## config.mk

```make
export PLATFORM = ihp-sg13g2
export DESIGN_NAME = serial_adder
export DESIGN_NICKNAME = d
export VERILOG_FILES = /design/src/rtl/serial_adder_pkg.sv /design/src/rtl/serial_adder_full_adder.sv /design/src/rtl/serial_adder.sv
export SDC_FILE = /design/constraint.sdc
export NUM_CORES = 1
export LEC_CHECK = 0
export ABC_CLOCK_PERIOD_IN_PS = 1100
export BUFFER_PORTS_ARGS = -buffer_cell sg13g2_buf_1
export CORE_ASPECT_RATIO = 0.75
export CORE_MARGIN = 24
export CORE_UTILIZATION = 34
export CTS_BUF_LIST = sg13g2_buf_16
export DETAILED_ROUTE_END_ITERATION = 8
export PLACE_DENSITY = 0.59
export RECOVER_POWER = 50
export SYNTH_ARGS = -nofsm -noshare
export SYNTH_HDL_FRONTEND = slang
export SYNTH_SLANG_ARGS = --single-unit
export TNS_END_PERCENT = 20
```

## constraint.sdc

```tcl
create_clock -name clk -period 1.1 [get_ports clk]
set_clock_uncertainty 0.15 [all_clocks]
set_input_delay 0.055 -clock clk [delete_from_list [all_inputs] [get_ports clk]]
set_output_delay 0.055 -clock clk [all_outputs]
set_load 0.02 [all_outputs]
```

## src/rtl/serial_adder_pkg.sv

```systemverilog
// Shared types and defaults for the bit-serial adder.
// Holds the FSM state encoding and the default operand width.
package serial_adder_pkg;

    typedef enum logic [1:0] {
        IDLE = 2'd0,
        RUN  = 2'd1,
        FIN  = 2'd2
    } state_t;

    localparam int DEFAULT_WIDTH = 8;

endpackage

```

## src/rtl/serial_adder_full_adder.sv

```systemverilog
// One-bit full adder used as the serial bit-slice.
// Purely combinational.
module full_adder (
    input  logic a,
    input  logic b,
    input  logic cin,
    output logic sum,
    output logic cout
);

    assign sum  = a ^ b ^ cin;
    assign cout = (a & b) | (a & cin) | (b & cin);

endmodule

```

## src/rtl/serial_adder.sv

```systemverilog
// Bit-serial unsigned adder: one bit per clock, LSB first.
// Result appears in sum/cout with a one-cycle done pulse.
module serial_adder
    import serial_adder_pkg::*;
#(
    parameter int WIDTH = DEFAULT_WIDTH
) (
    input  logic             clk,
    input  logic             rst,
    input  logic             start,
    input  logic [WIDTH-1:0] a,
    input  logic [WIDTH-1:0] b,
    input  logic             cin,
    output logic             busy,
    output logic             done,
    output logic [WIDTH-1:0] sum,
    output logic             cout
);

    localparam int CW = $clog2(WIDTH + 1);
    localparam logic [CW-1:0] LAST = CW'(WIDTH - 1);

    state_t           state;
    logic [WIDTH-1:0] sh_a;
    logic [WIDTH-1:0] sh_b;
    logic [WIDTH-1:0] part;
    logic             carry;
    logic [CW-1:0]    cnt;

    logic             fa_s;
    logic             fa_c;
    logic [WIDTH:0]   part_cat;
    logic [WIDTH-1:0] part_nxt;

    full_adder u_fa (
        .a    (sh_a[0]),
        .b    (sh_b[0]),
        .cin  (carry),
        .sum  (fa_s),
        .cout (fa_c)
    );

    // Concatenate then drop the LSB so WIDTH=1 needs no special case.
    always_comb begin
        part_cat = {fa_s, part};
        part_nxt = part_cat[WIDTH:1];
    end

    always_ff @(posedge clk) begin
        if (rst) begin
            state <= IDLE;
            busy  <= 1'b0;
            done  <= 1'b0;
            sum   <= '0;
            cout  <= 1'b0;
            sh_a  <= '0;
            sh_b  <= '0;
            part  <= '0;
            carry <= 1'b0;
            cnt   <= '0;
        end else begin
            unique case (state)
                IDLE, FIN: begin
                    if (start) begin
                        sh_a  <= a;
                        sh_b  <= b;
                        carry <= cin;
                        part  <= '0;
                        cnt   <= '0;
                        state <= RUN;
                        busy  <= 1'b1;
                    end else begin
                        state <= IDLE;
                        busy  <= 1'b0;
                    end
                    done <= 1'b0;
                end
                RUN: begin
                    part  <= part_nxt;
                    carry <= fa_c;
                    sh_a  <= sh_a >> 1;
                    sh_b  <= sh_b >> 1;
                    cnt   <= cnt + 1'b1;
                    if (cnt == LAST) begin
                        sum   <= part_nxt;
                        cout  <= fa_c;
                        state <= FIN;
                        busy  <= 1'b0;
                        done  <= 1'b1;
                    end
                end
                default: begin
                    state <= IDLE;
                    busy  <= 1'b0;
                    done  <= 1'b0;
                end
            endcase
        end
    end

endmodule

```

==> results.txt, run 1 <==
outcome - complete, no violations
Slew Limit Headroom - 93.7%
DPL Wire Length - 4700 um
Leak - 0.336 uW
max-fanout violation count - 0
Storage cell area - 0.00196 mm^2
worst slack, placed - -0.00144 ns
Multi-input gate area - 0.00133 mm^2
I/O Buffers - 30
hold wc startpoint - b[6]
Fmax achieved - 0.958 GHz
gr ovfl total - 0
Cell Area, Synth - 0.00341 mm^2
Hold Path Sink - sh_b[6]
Cells after DPL - 272
Final Hold Vio Count - 0
Final #Nets - 309
Bufs on Longest Clock Path - 2
Net Sw Frac - 15.5%
total CTS buffers - 9
r2r startpoint - cnt[0]
Max-cap violations - 0
CP arrival - 0.93 ns
gate count of the mapped netlist - 191
clk sink count - 40
io pins - 31
Skew-Pair Late Insertion Delay - 0.16 ns
Non-Filler Instances - 287
Clk pwr share - 41.0%
worst-margin pin slew - 0.158 ns
Gate power share - 6.8%
Critical Path RT - 0.99 ns
VDD IR max - 5.17 mV
Via density - 5.08
CORE AREA - 0.00958 mm^2
WHS Path Cells - 4
Sequential Power Share - 52.2%
die width - 164 um
post-route setup slack - 0.0560 ns
drt total wl - 6030 um
syn avg cell area - 17.9 um^2
setup TNS - 0 ns
maximum fanout along the worst path - 8
Overall Global Routing Usage - 3.96%
startpoint types - register
reg2reg end - sum[3]
DR iter-0 viols - 59
number of global-route vias before repair - 1593
Register-to-Register Path Depth - 5
Seq/Total Area, Yosys - 57.5%
final period utilization - 94.9%
antenna-violating nets left - 0
initial antenna violation count - 0
Yosys reg bits - 40
die height - 135 um
die area - 0.0221 mm^2
via count - 1459
wire length per cell - 21.0 um
post-layout min period - 1.04 ns
Ys Warns - 1
Setup crit end kind - register
Clock transition at path regs - 0.02 ns
diode count - 0
Initial Utilization - 35.6%
internal cell power - 3380 uW
Tapcells - 0
CP Class - register to register
min-delay worst type - input port to register
H-tree Lvls - 3
largest net degree at the start of global routing - 9
PD cells - 878 mW/mm^2
GP Congestion - 0.514
RSZ-0062 raised after global routing - true
area grow syn2layout - 33.4%
first-pass GRT wire length - 9510 um
share of post-route cells with drive strength above 1 - 10.8%
DRC Markers - 0
drt pass-1 iters - 4
r2r setup slk - 0.06 ns
most common cell after layout, fill and taps aside - nor2_1
Psw - 618 uW
# fillers - 585
TritonCTS clock tree - done
std cell rows - 22
setup violators final - 0
Slew Limit Fails - 0
most frequent cells in the layout - nor2_1, buf_1, tiehi
post-synthesis cell type count - 23
CTS root buf - buf_16
cells in the mapped netlist, drive strengths merged:
cell type  number  area (um^2)
and2            1         9.07
dfrbpq         40         1960
xor2            1         14.5
nor2b           2         18.1
nor3           18          171
nand2b          2         18.1
o21ai           3         27.2
nand3b          1         12.7
or3             1         14.5
mux2           15          272
a22oi           8         86.8
a21oi          15          136
nor2           46          337
nand2          19          138
tiehi           1         7.26
xnor2           2         29.0
buf            13          132
nand3           3         27.2
logic make-up after synthesis:
logic type	count (synthesis)	synth area share (%)
other cells	1	0.213
xor+xnor	3	1.28
flops	40	57.5
buf+inv	13	3.88
mux	15	7.98
compound gates	26	7.33
simple gates	93	21.9
area by class of cell:
class / count / share of cell area (%)
timing repair buffer: 61 / 12.3
tie: 40 / 6.38
multi-input combinational: 137 / 29.2
clock buffer: 9 / 8.97
sequential: 40 / 43.1
stage by stage:
| step | area (um^2) | hold WS, ns | utilization [%] | total power [uW] |
|---|---|---|---|---|
| after floorplan | 3690 | 0.0334 | - | 2280 |
| after global placement | 4020 | 0.108 | 42.0 | 2350 |
| after detailed placement | 4020 | 0.108 | 42.0 | 2350 |
| after CTS | 4500 | 0.0135 | 47.0 | 4010 |
| after global routing | 4550 | 0.0245 | 47.5 | 4110 |
| final | 4550 | 0.0300 | 47.5 | 3990 |
layer usage:
metal | wire length (um) | GRT usage, % | part of all wire (%) | up-vias
Metal3 | 2840 | 7.13 | 47 | 2
Metal2 | 3180 | 8.85 | 53 | 625
Metal1 | - | - | - | 832
Metal4 | 1 | 0 | 0.017 | 0
Metal5 | 0 | 0 | 0 | -
registers in the layout (all words and copies together), names as in the netlist:
register,count
sh_b,8
state,2
sum,8
cout,1
cnt,4
done,1
carry,1
part,7
sh_a,8
power by group through the flow:
stage          Sequential (uW)  Clock (uW)  Combinational, uW
5_1_grt                   2090        1720                306
3_5_place_dp              2100           0                253
4_1_cts                   2080        1670                266
6_report                  2080        1640                272
2_1_floorplan             2090           0                185
3_3_place_gp              2090           0                254
what timing repair did:
action / 4_1_cts / 5_1_grt
setup buffers: 0 / 2
pin swaps: 1 / 4
hold buffers: 4 / 0
resized for setup: 2 / 9
hold endpoints to repair: 4 / 0
endpoints found under the setup margin: 3 / 33
worst max path at each step:
stage,from,to,slack (ns),depth (start not counted)
3_5_place_dp,state[0],sh_b[1],-0.001,5
6_report,cnt[0],sum[3],0.06,5
2_1_floorplan,state[0],carry,0.05,6
4_1_cts,state[0],sh_b[5],-0.0002,5
3_3_place_gp,state[0],part[3],0.006,6
5_1_grt,cnt[0],sum[1],-0.02,5
critical path, cell delays in order (launching register included):
cell and delay, ns:
dfrbpq_1 0.18, nand3_1 0.15, or3_2 0.24, buf_8 0.10
nand2_1 0.05, a21oi_2 0.05
(Power assumes the default switching activity.)
==> run 2, diff against run 1 <==
--- a/config.mk
+++ b/config.mk
@@ -12,6 +12,7 @@
 export CORE_UTILIZATION = 34
 export CTS_BUF_LIST = sg13g2_buf_16
 export DETAILED_ROUTE_END_ITERATION = 8
+export GPL_TIMING_DRIVEN = 0
 export PLACE_DENSITY = 0.59
 export RECOVER_POWER = 50
 export SYNTH_ARGS = -nofsm -noshare
==> constraint.sdc (replaced) <==
create_clock -name clk -period 1.1 [get_ports clk]
set_clock_uncertainty 0.15 [all_clocks]
set_input_delay 0.22 -clock clk [delete_from_list [all_inputs] [get_ports clk]]
set_output_delay 0.22 -clock clk [all_outputs]
set_load 0.1 [all_outputs]
==> results.txt, run 2 (synthesis gave the netlist of run 1 again) <==
outcome - complete, but fails checks
failing checks - setup timing
Bufs on Longest Clock Path - 2 (unchanged)
CTS root buf - buf_16
worst-margin pin slew - 0.419 ns (+0.261 ns)
Largest regs - sh_a x8, sh_b x8, sum x8
I/O Buffers - 29 (-3.3%)
VDD IR max - 7.05 mV (+36%)
DPL Wire Length - 4950 um (+5.3%)
die area - 0.0221 mm^2 (unchanged)
CP arrival - 0.98 ns (+0.05 ns)
PD cells - 840 mW/mm^2 (-4.3%)
RSZ-0062 raised after global routing - true
Initial Utilization - 35.6% (unchanged)
die height - 135 um (unchanged)
gr ovfl total - 0 (unchanged)
CORE AREA - 0.00958 mm^2 (unchanged)
Hold Path Sink - sh_b[7]
TritonCTS clock tree - done
min-delay worst type - input port to register
GP Congestion - 0.507 (-1.2%)
Register-to-Register Path Depth - 6 (+1)
maximum fanout along the worst path - 6 (-2)
hold wc startpoint - b[7]
r2r startpoint - state[0]
Clock transition at path regs - 0.02 ns (about the same)
Final Hold Vio Count - 0 (unchanged)
Tapcells - 0 (unchanged)
Slew Limit Headroom - 83.3% (-10 points)
std cell rows - 22 (unchanged)
Overall Global Routing Usage - 4.37% (+0.41 points)
WHS Path Cells - 3 (-1)
r2r setup slk - -0.004 ns (-0.06 ns)
area grow syn2layout - 44.6%
via count - 1561 (+7.0%)
Metal2 Wirelength - 3680 um (+16%)
share of post-route cells with drive strength above 1 - 24.3% (+13 points)
Leak - 0.324 uW (-3.4%)
wire length per cell - 23.3 um (+11%)
largest net degree at the start of global routing - 9 (unchanged)
DRC Markers - 0 (unchanged)
most common cell after layout, fill and taps aside - nor2_1
Skew-Pair Late Insertion Delay - 0.16 ns (about the same)
Via density - 5.19 (+2.0%)
final period utilization - 100% (+5.4 points)
max-fanout violation count - 0 (unchanged)
total CTS buffers - 9 (unchanged)
clk sink count - 40 (unchanged)
Max-cap violations - 0 (unchanged)
most frequent cells in the layout - nor2_1, tiehi, buf_1
Post-Route Utilization - 51.5% (+4.0 points)
die width - 164 um (unchanged)
setup violators final - 1 (+1)
io pins - 31 (unchanged)
antenna-violating nets left - 0 (unchanged)
Fmax achieved - 0.906 GHz (-5.4%)
total power - 4140 uW (+3.8%)
Final #Nets - 316 (+2.3%)
startpoint types - register
Slew Limit Fails - 0 (unchanged)
WL Metal3 - 3250 um (+14%)
hold_buf cts - 0 (-4)
initial antenna violation count - 0 (unchanged)
drt total wl - 7020 um (+16%)
first-pass GRT wire length - 10300 um (+8.6%)
number of global-route vias before repair - 1652 (+3.7%)
post-route setup slack - -0.00376 ns (-0.0598 ns)
reg2reg end - cnt[2]
CP Class - register to register
Critical Path RT - 0.97 ns (-0.02 ns)
DR iter-0 viols - 65 (+10%)
Setup crit end kind - register
post-layout min period - 1.10 ns (+0.0598 ns)
drt pass-1 iters - 4 (unchanged)
diode count - 0 (unchanged)
routed length on Metal4 - 82 um (+8100%)
H-tree Lvls - 3 (unchanged)
run 2: changes by cell type in the layout (fill, tap and decap cells not counted), moves of 6 or more:
cell / change
buf_2: +6
inv_1: +7
buf_8: +6
nand2_1: -13
a21oi_2: +7
nand2_2: +13
a21oi_1: -7
run 2: routing by layer:
layer   vias up  part of all wire, %  GRT usage, %
Metal1      858                    -             -
Metal2      688                   53          10.1
Metal3       15                   46          7.63
Metal4        0                  1.2             0
Metal5        -                    0             0
run 2: metrics by stage:
stage | std cells | hold WS, ns | setup slack (ns) | instance area (um^2) | TNS (ns)
after floorplan | 230 | 0.128 | -0.0341 | 3730 | -0.273
after global placement | 259 | 0.134 | -0.135 | 3940 | -1.58
after detailed placement | 272 | 0.134 | -0.599 | 4040 | -11.08
after CTS | 292 | 0.0981 | 0.00630 | 4620 | 0
after global routing | 301 | 0.106 | -0.0841 | 4930 | -0.713
final | 301 | 0.104 | -0.00376 | 4930 | -0.00376
run 2: worst max path at each step:
stage                         from  endpoint  slack (ns)  cells past startpoint
final                     state[0]    cnt[2]      -0.004                      6
after global routing      state[0]    cnt[2]       -0.08                      6
after CTS                     cout      cout       0.006                      1
after detailed placement     start   sh_a[5]       -0.60                      9
after global placement      cnt[0]    sum[1]       -0.14                      4
after floorplan           state[0]    cnt[2]       -0.03                      5
run 2: what timing repair did:
action / 4_1_cts / 5_1_grt
setup buffers: 5 / 9
resized for setup: 27 / 45
pin swaps: 2 / 13
gates cloned: 0 / 0
setup endpoints to repair: 37 / 42
run 2: power breakdown:
part | internal (uW) | switching [uW]
Combinational | 177 | 174
Clock | 1210 | 501
Sequential | 2060 | 27.8
run 2: area by class of cell:
class	count	area [um^2]
flip-flops and latches	40	1970
multi-input cells	137	1430
repair buffers	56	626
clock inverters	7	38.1
plain buffers	12	171
tie cells	40	290
fillers	542	4650
clock buffers	9	408
run 2: worst max-delay path: stages (launching register included):
cell and delay [ns]:
dfrbpq_2 0.21, nor2b_1 0.12, buf_4 0.12, buf_1 0.08, nand3_1 0.09, xor2_1 0.11, nor3_1 0.09
==> run 3, diff against run 2 <==
--- a/config.mk
+++ b/config.mk
@@ -5,15 +5,15 @@
 export SDC_FILE = /design/constraint.sdc
 export NUM_CORES = 1
 export LEC_CHECK = 0
-export ABC_CLOCK_PERIOD_IN_PS = 1100
+export ABC_CLOCK_PERIOD_IN_PS = 900
 export BUFFER_PORTS_ARGS = -buffer_cell sg13g2_buf_1
-export CORE_ASPECT_RATIO = 0.75
+export CORE_ASPECT_RATIO = 1.1
 export CORE_MARGIN = 24
 export CORE_UTILIZATION = 34
 export CTS_BUF_LIST = sg13g2_buf_16
 export DETAILED_ROUTE_END_ITERATION = 8
 export GPL_TIMING_DRIVEN = 0
-export PLACE_DENSITY = 0.59
+export PLACE_DENSITY = 0.61
 export RECOVER_POWER = 50
 export SYNTH_ARGS = -nofsm -noshare
 export SYNTH_HDL_FRONTEND = slang
==> constraint.sdc (replaced) <==
create_clock -name clk -period 0.9 [get_ports clk]
set_clock_uncertainty 0.15 [all_clocks]
set_input_delay 0.18 -clock clk [delete_from_list [all_inputs] [get_ports clk]]
set_output_delay 0.18 -clock clk [all_outputs]
set_load 0.1 [all_outputs]
==> results.txt, run 3 (synthesis gave the netlist of run 1 again) <==
Fmax achieved - 0.903 GHz (-0.30%)
Setup crit end kind - register
most frequent cells in the layout - tiehi, buf_1, nor2_1, dfrbpq_1
most common cell after layout, fill and taps aside - tiehi
gr ovfl total - 0 (unchanged)
worst slack, placed - -0.738 ns (-0.139 ns)
largest net degree at the start of global routing - 9 (unchanged)
max incr delay on CP - 0.19 ns (-0.02 ns)
DPL Wire Length - 4850 um (-2.0%)
outcome - complete, but fails checks
share of post-route cells with drive strength above 1 - 25.2% (+0.99 points)
CORE AREA - 0.00970 mm^2 (+1.2%)
initial antenna violation count - 0 (unchanged)
hold slack - 0.0739 ns (-0.0303 ns)
VDD IR max - 17.6 mV (+150%)
Largest regs - sh_a x8, sh_b x8, sum x8
io pins - 31 (unchanged)
maximum fanout along the worst path - 7 (+1)
H-tree Lvls - 3 (unchanged)
CP Cell Sequence - nor2b_2 > buf_8 > buf_16 > buf_16 > buf_16 > mux2_1 > nor2_2 > nor3_2
setup violators final - 41 (+40)
PD cells - 988 mW/mm^2 (+18%)
Slew Limit Fails - 0 (unchanged)
area grow syn2layout - 51.7%
diode count - 0 (unchanged)
# fillers - 537 (-0.92%)
drt pass-1 iters - 4 (unchanged)
Post-Route Utilization - 53.3% (+1.9 points)
wire length per cell - 22.4 um (-3.9%)
Via density - 5.04 (-2.9%)
Critical Path RT - 0.78 ns (-0.19 ns)
worst-margin pin slew - 0.437 ns (+0.0183 ns)
min-delay worst type - input port to register
Clock transition at path regs - 0.02 ns (about the same)
CP arrival - 0.99 ns (about the same)
Leak - 0.324 uW (about the same)
Multi-input gate area - 0.00144 mm^2 (+0.25%)
die area - 0.0220 mm^2 (-0.40%)
via count - 1536 (-1.6%)
Initial Utilization - 35.2% (-0.44 points)
Post-DP Area - 0.00402 mm^2 (-0.27%)
Tapcells - 0 (unchanged)
startpoint types - register
Setup crit start - state[0]
final period utilization - 123% (+23 points)
Slew Limit Headroom - 82.6% (-0.73 points)
setup TNS - -5.42 ns (-5.42 ns)
hold_buf cts - 0 (unchanged)
TritonCTS clock tree - done
clk sink count - 40 (unchanged)
CP bufs+invs - 4 (+2)
total CTS buffers - 9 (unchanged)
critical path's slowest cell - dfrbpq_2
Skew-Pair Late Insertion Delay - 0.16 ns (about the same)
post-layout min period - 1.11 ns (+0.00333 ns)
Storage cell area - 0.00197 mm^2 (unchanged)
most used cell, CP - buf_16
r2r startpoint - state[0]
CTS root buf - buf_16
Final #Nets - 320 (+1.3%)
CP Class - register to register
GP Congestion - 0.461 (-9.1%)
max-fanout violation count - 0 (unchanged)
Final Hold Vio Count - 0 (unchanged)
DRC Markers - 0 (unchanged)
first-pass GRT wire length - 10600 um (+2.7%)
failing checks - setup timing
Final Cell Area - 0.00517 mm^2 (+4.9%)
die width - 144 um (-12%)
I/O Buffers - 29 (unchanged)
drt total wl - 6830 um (-2.7%)
RSZ-0062 raised after global routing - true
std cell rows - 27 (+23%)
Max-cap violations - 0 (unchanged)
Bufs on Longest Clock Path - 2 (unchanged)
Overall Global Routing Usage - 4.51% (+0.13 points)
number of global-route vias before repair - 1639 (-0.79%)
hold wc startpoint - b[7]
die height - 153 um (+14%)
CP top delay family - buffers and inverters
post-route setup slack - -0.207 ns (-0.203 ns)
antenna-violating nets left - 0 (unchanged)
DR iter-0 viols - 115 (+77%)
## run 3: power breakdown
part	internal (uW)	switching (uW)	total, uW
Combinational	274	229	503
Sequential	2520	32.0	2550
Clock	1470	586	2060
Total	4260	847	5110
## run 3: final cells by class
type	instances	share of cell area [%]
sequential	40	38.0
multi-input combinational	137	27.8
timing repair buffer	59	15.5
clock buffer	9	7.89
tie	40	5.61
buffer	13	4.49
clock inverter	7	0.736
## run 3: metal layers
layer   global-route usage (%)  up-vias  routed length, um  part of all wire, %
Metal5                       0        -                  0                    0
Metal4                       0        0                124                  1.8
Metal3                    6.41       18               2670                   39
Metal2                    12.2      659               4040                   59
Metal1                       -      859                  -                    -
## run 3: final timing paths
check	end	cells past startpoint	slack, ns
max reg2reg	carry	8	-0.21
max	carry	8	-0.21
min	sh_b[7]	3	0.07
min reg2reg	sum[4]	2	0.14
## run 3: worst min-delay path, stage by stage
cell     delay [ns]
buf_1          0.05
a22oi_1        0.08
nor2_1         0.03
## run 3: metrics by stage
stage / power [uW] / cells
after floorplan: 2800 / 230
after global placement: 2870 / 259
after detailed placement: 2890 / 272
after CTS: 5080 / 298
after global routing: 5280 / 305
final: 5110 / 305
## run 3: what timing repair did
item,in CTS,in global routing
endpoints found under the setup margin,51,43
setup buffers,10,7
pin swaps,11,15
cloned,0,0
resized for setup,60,34
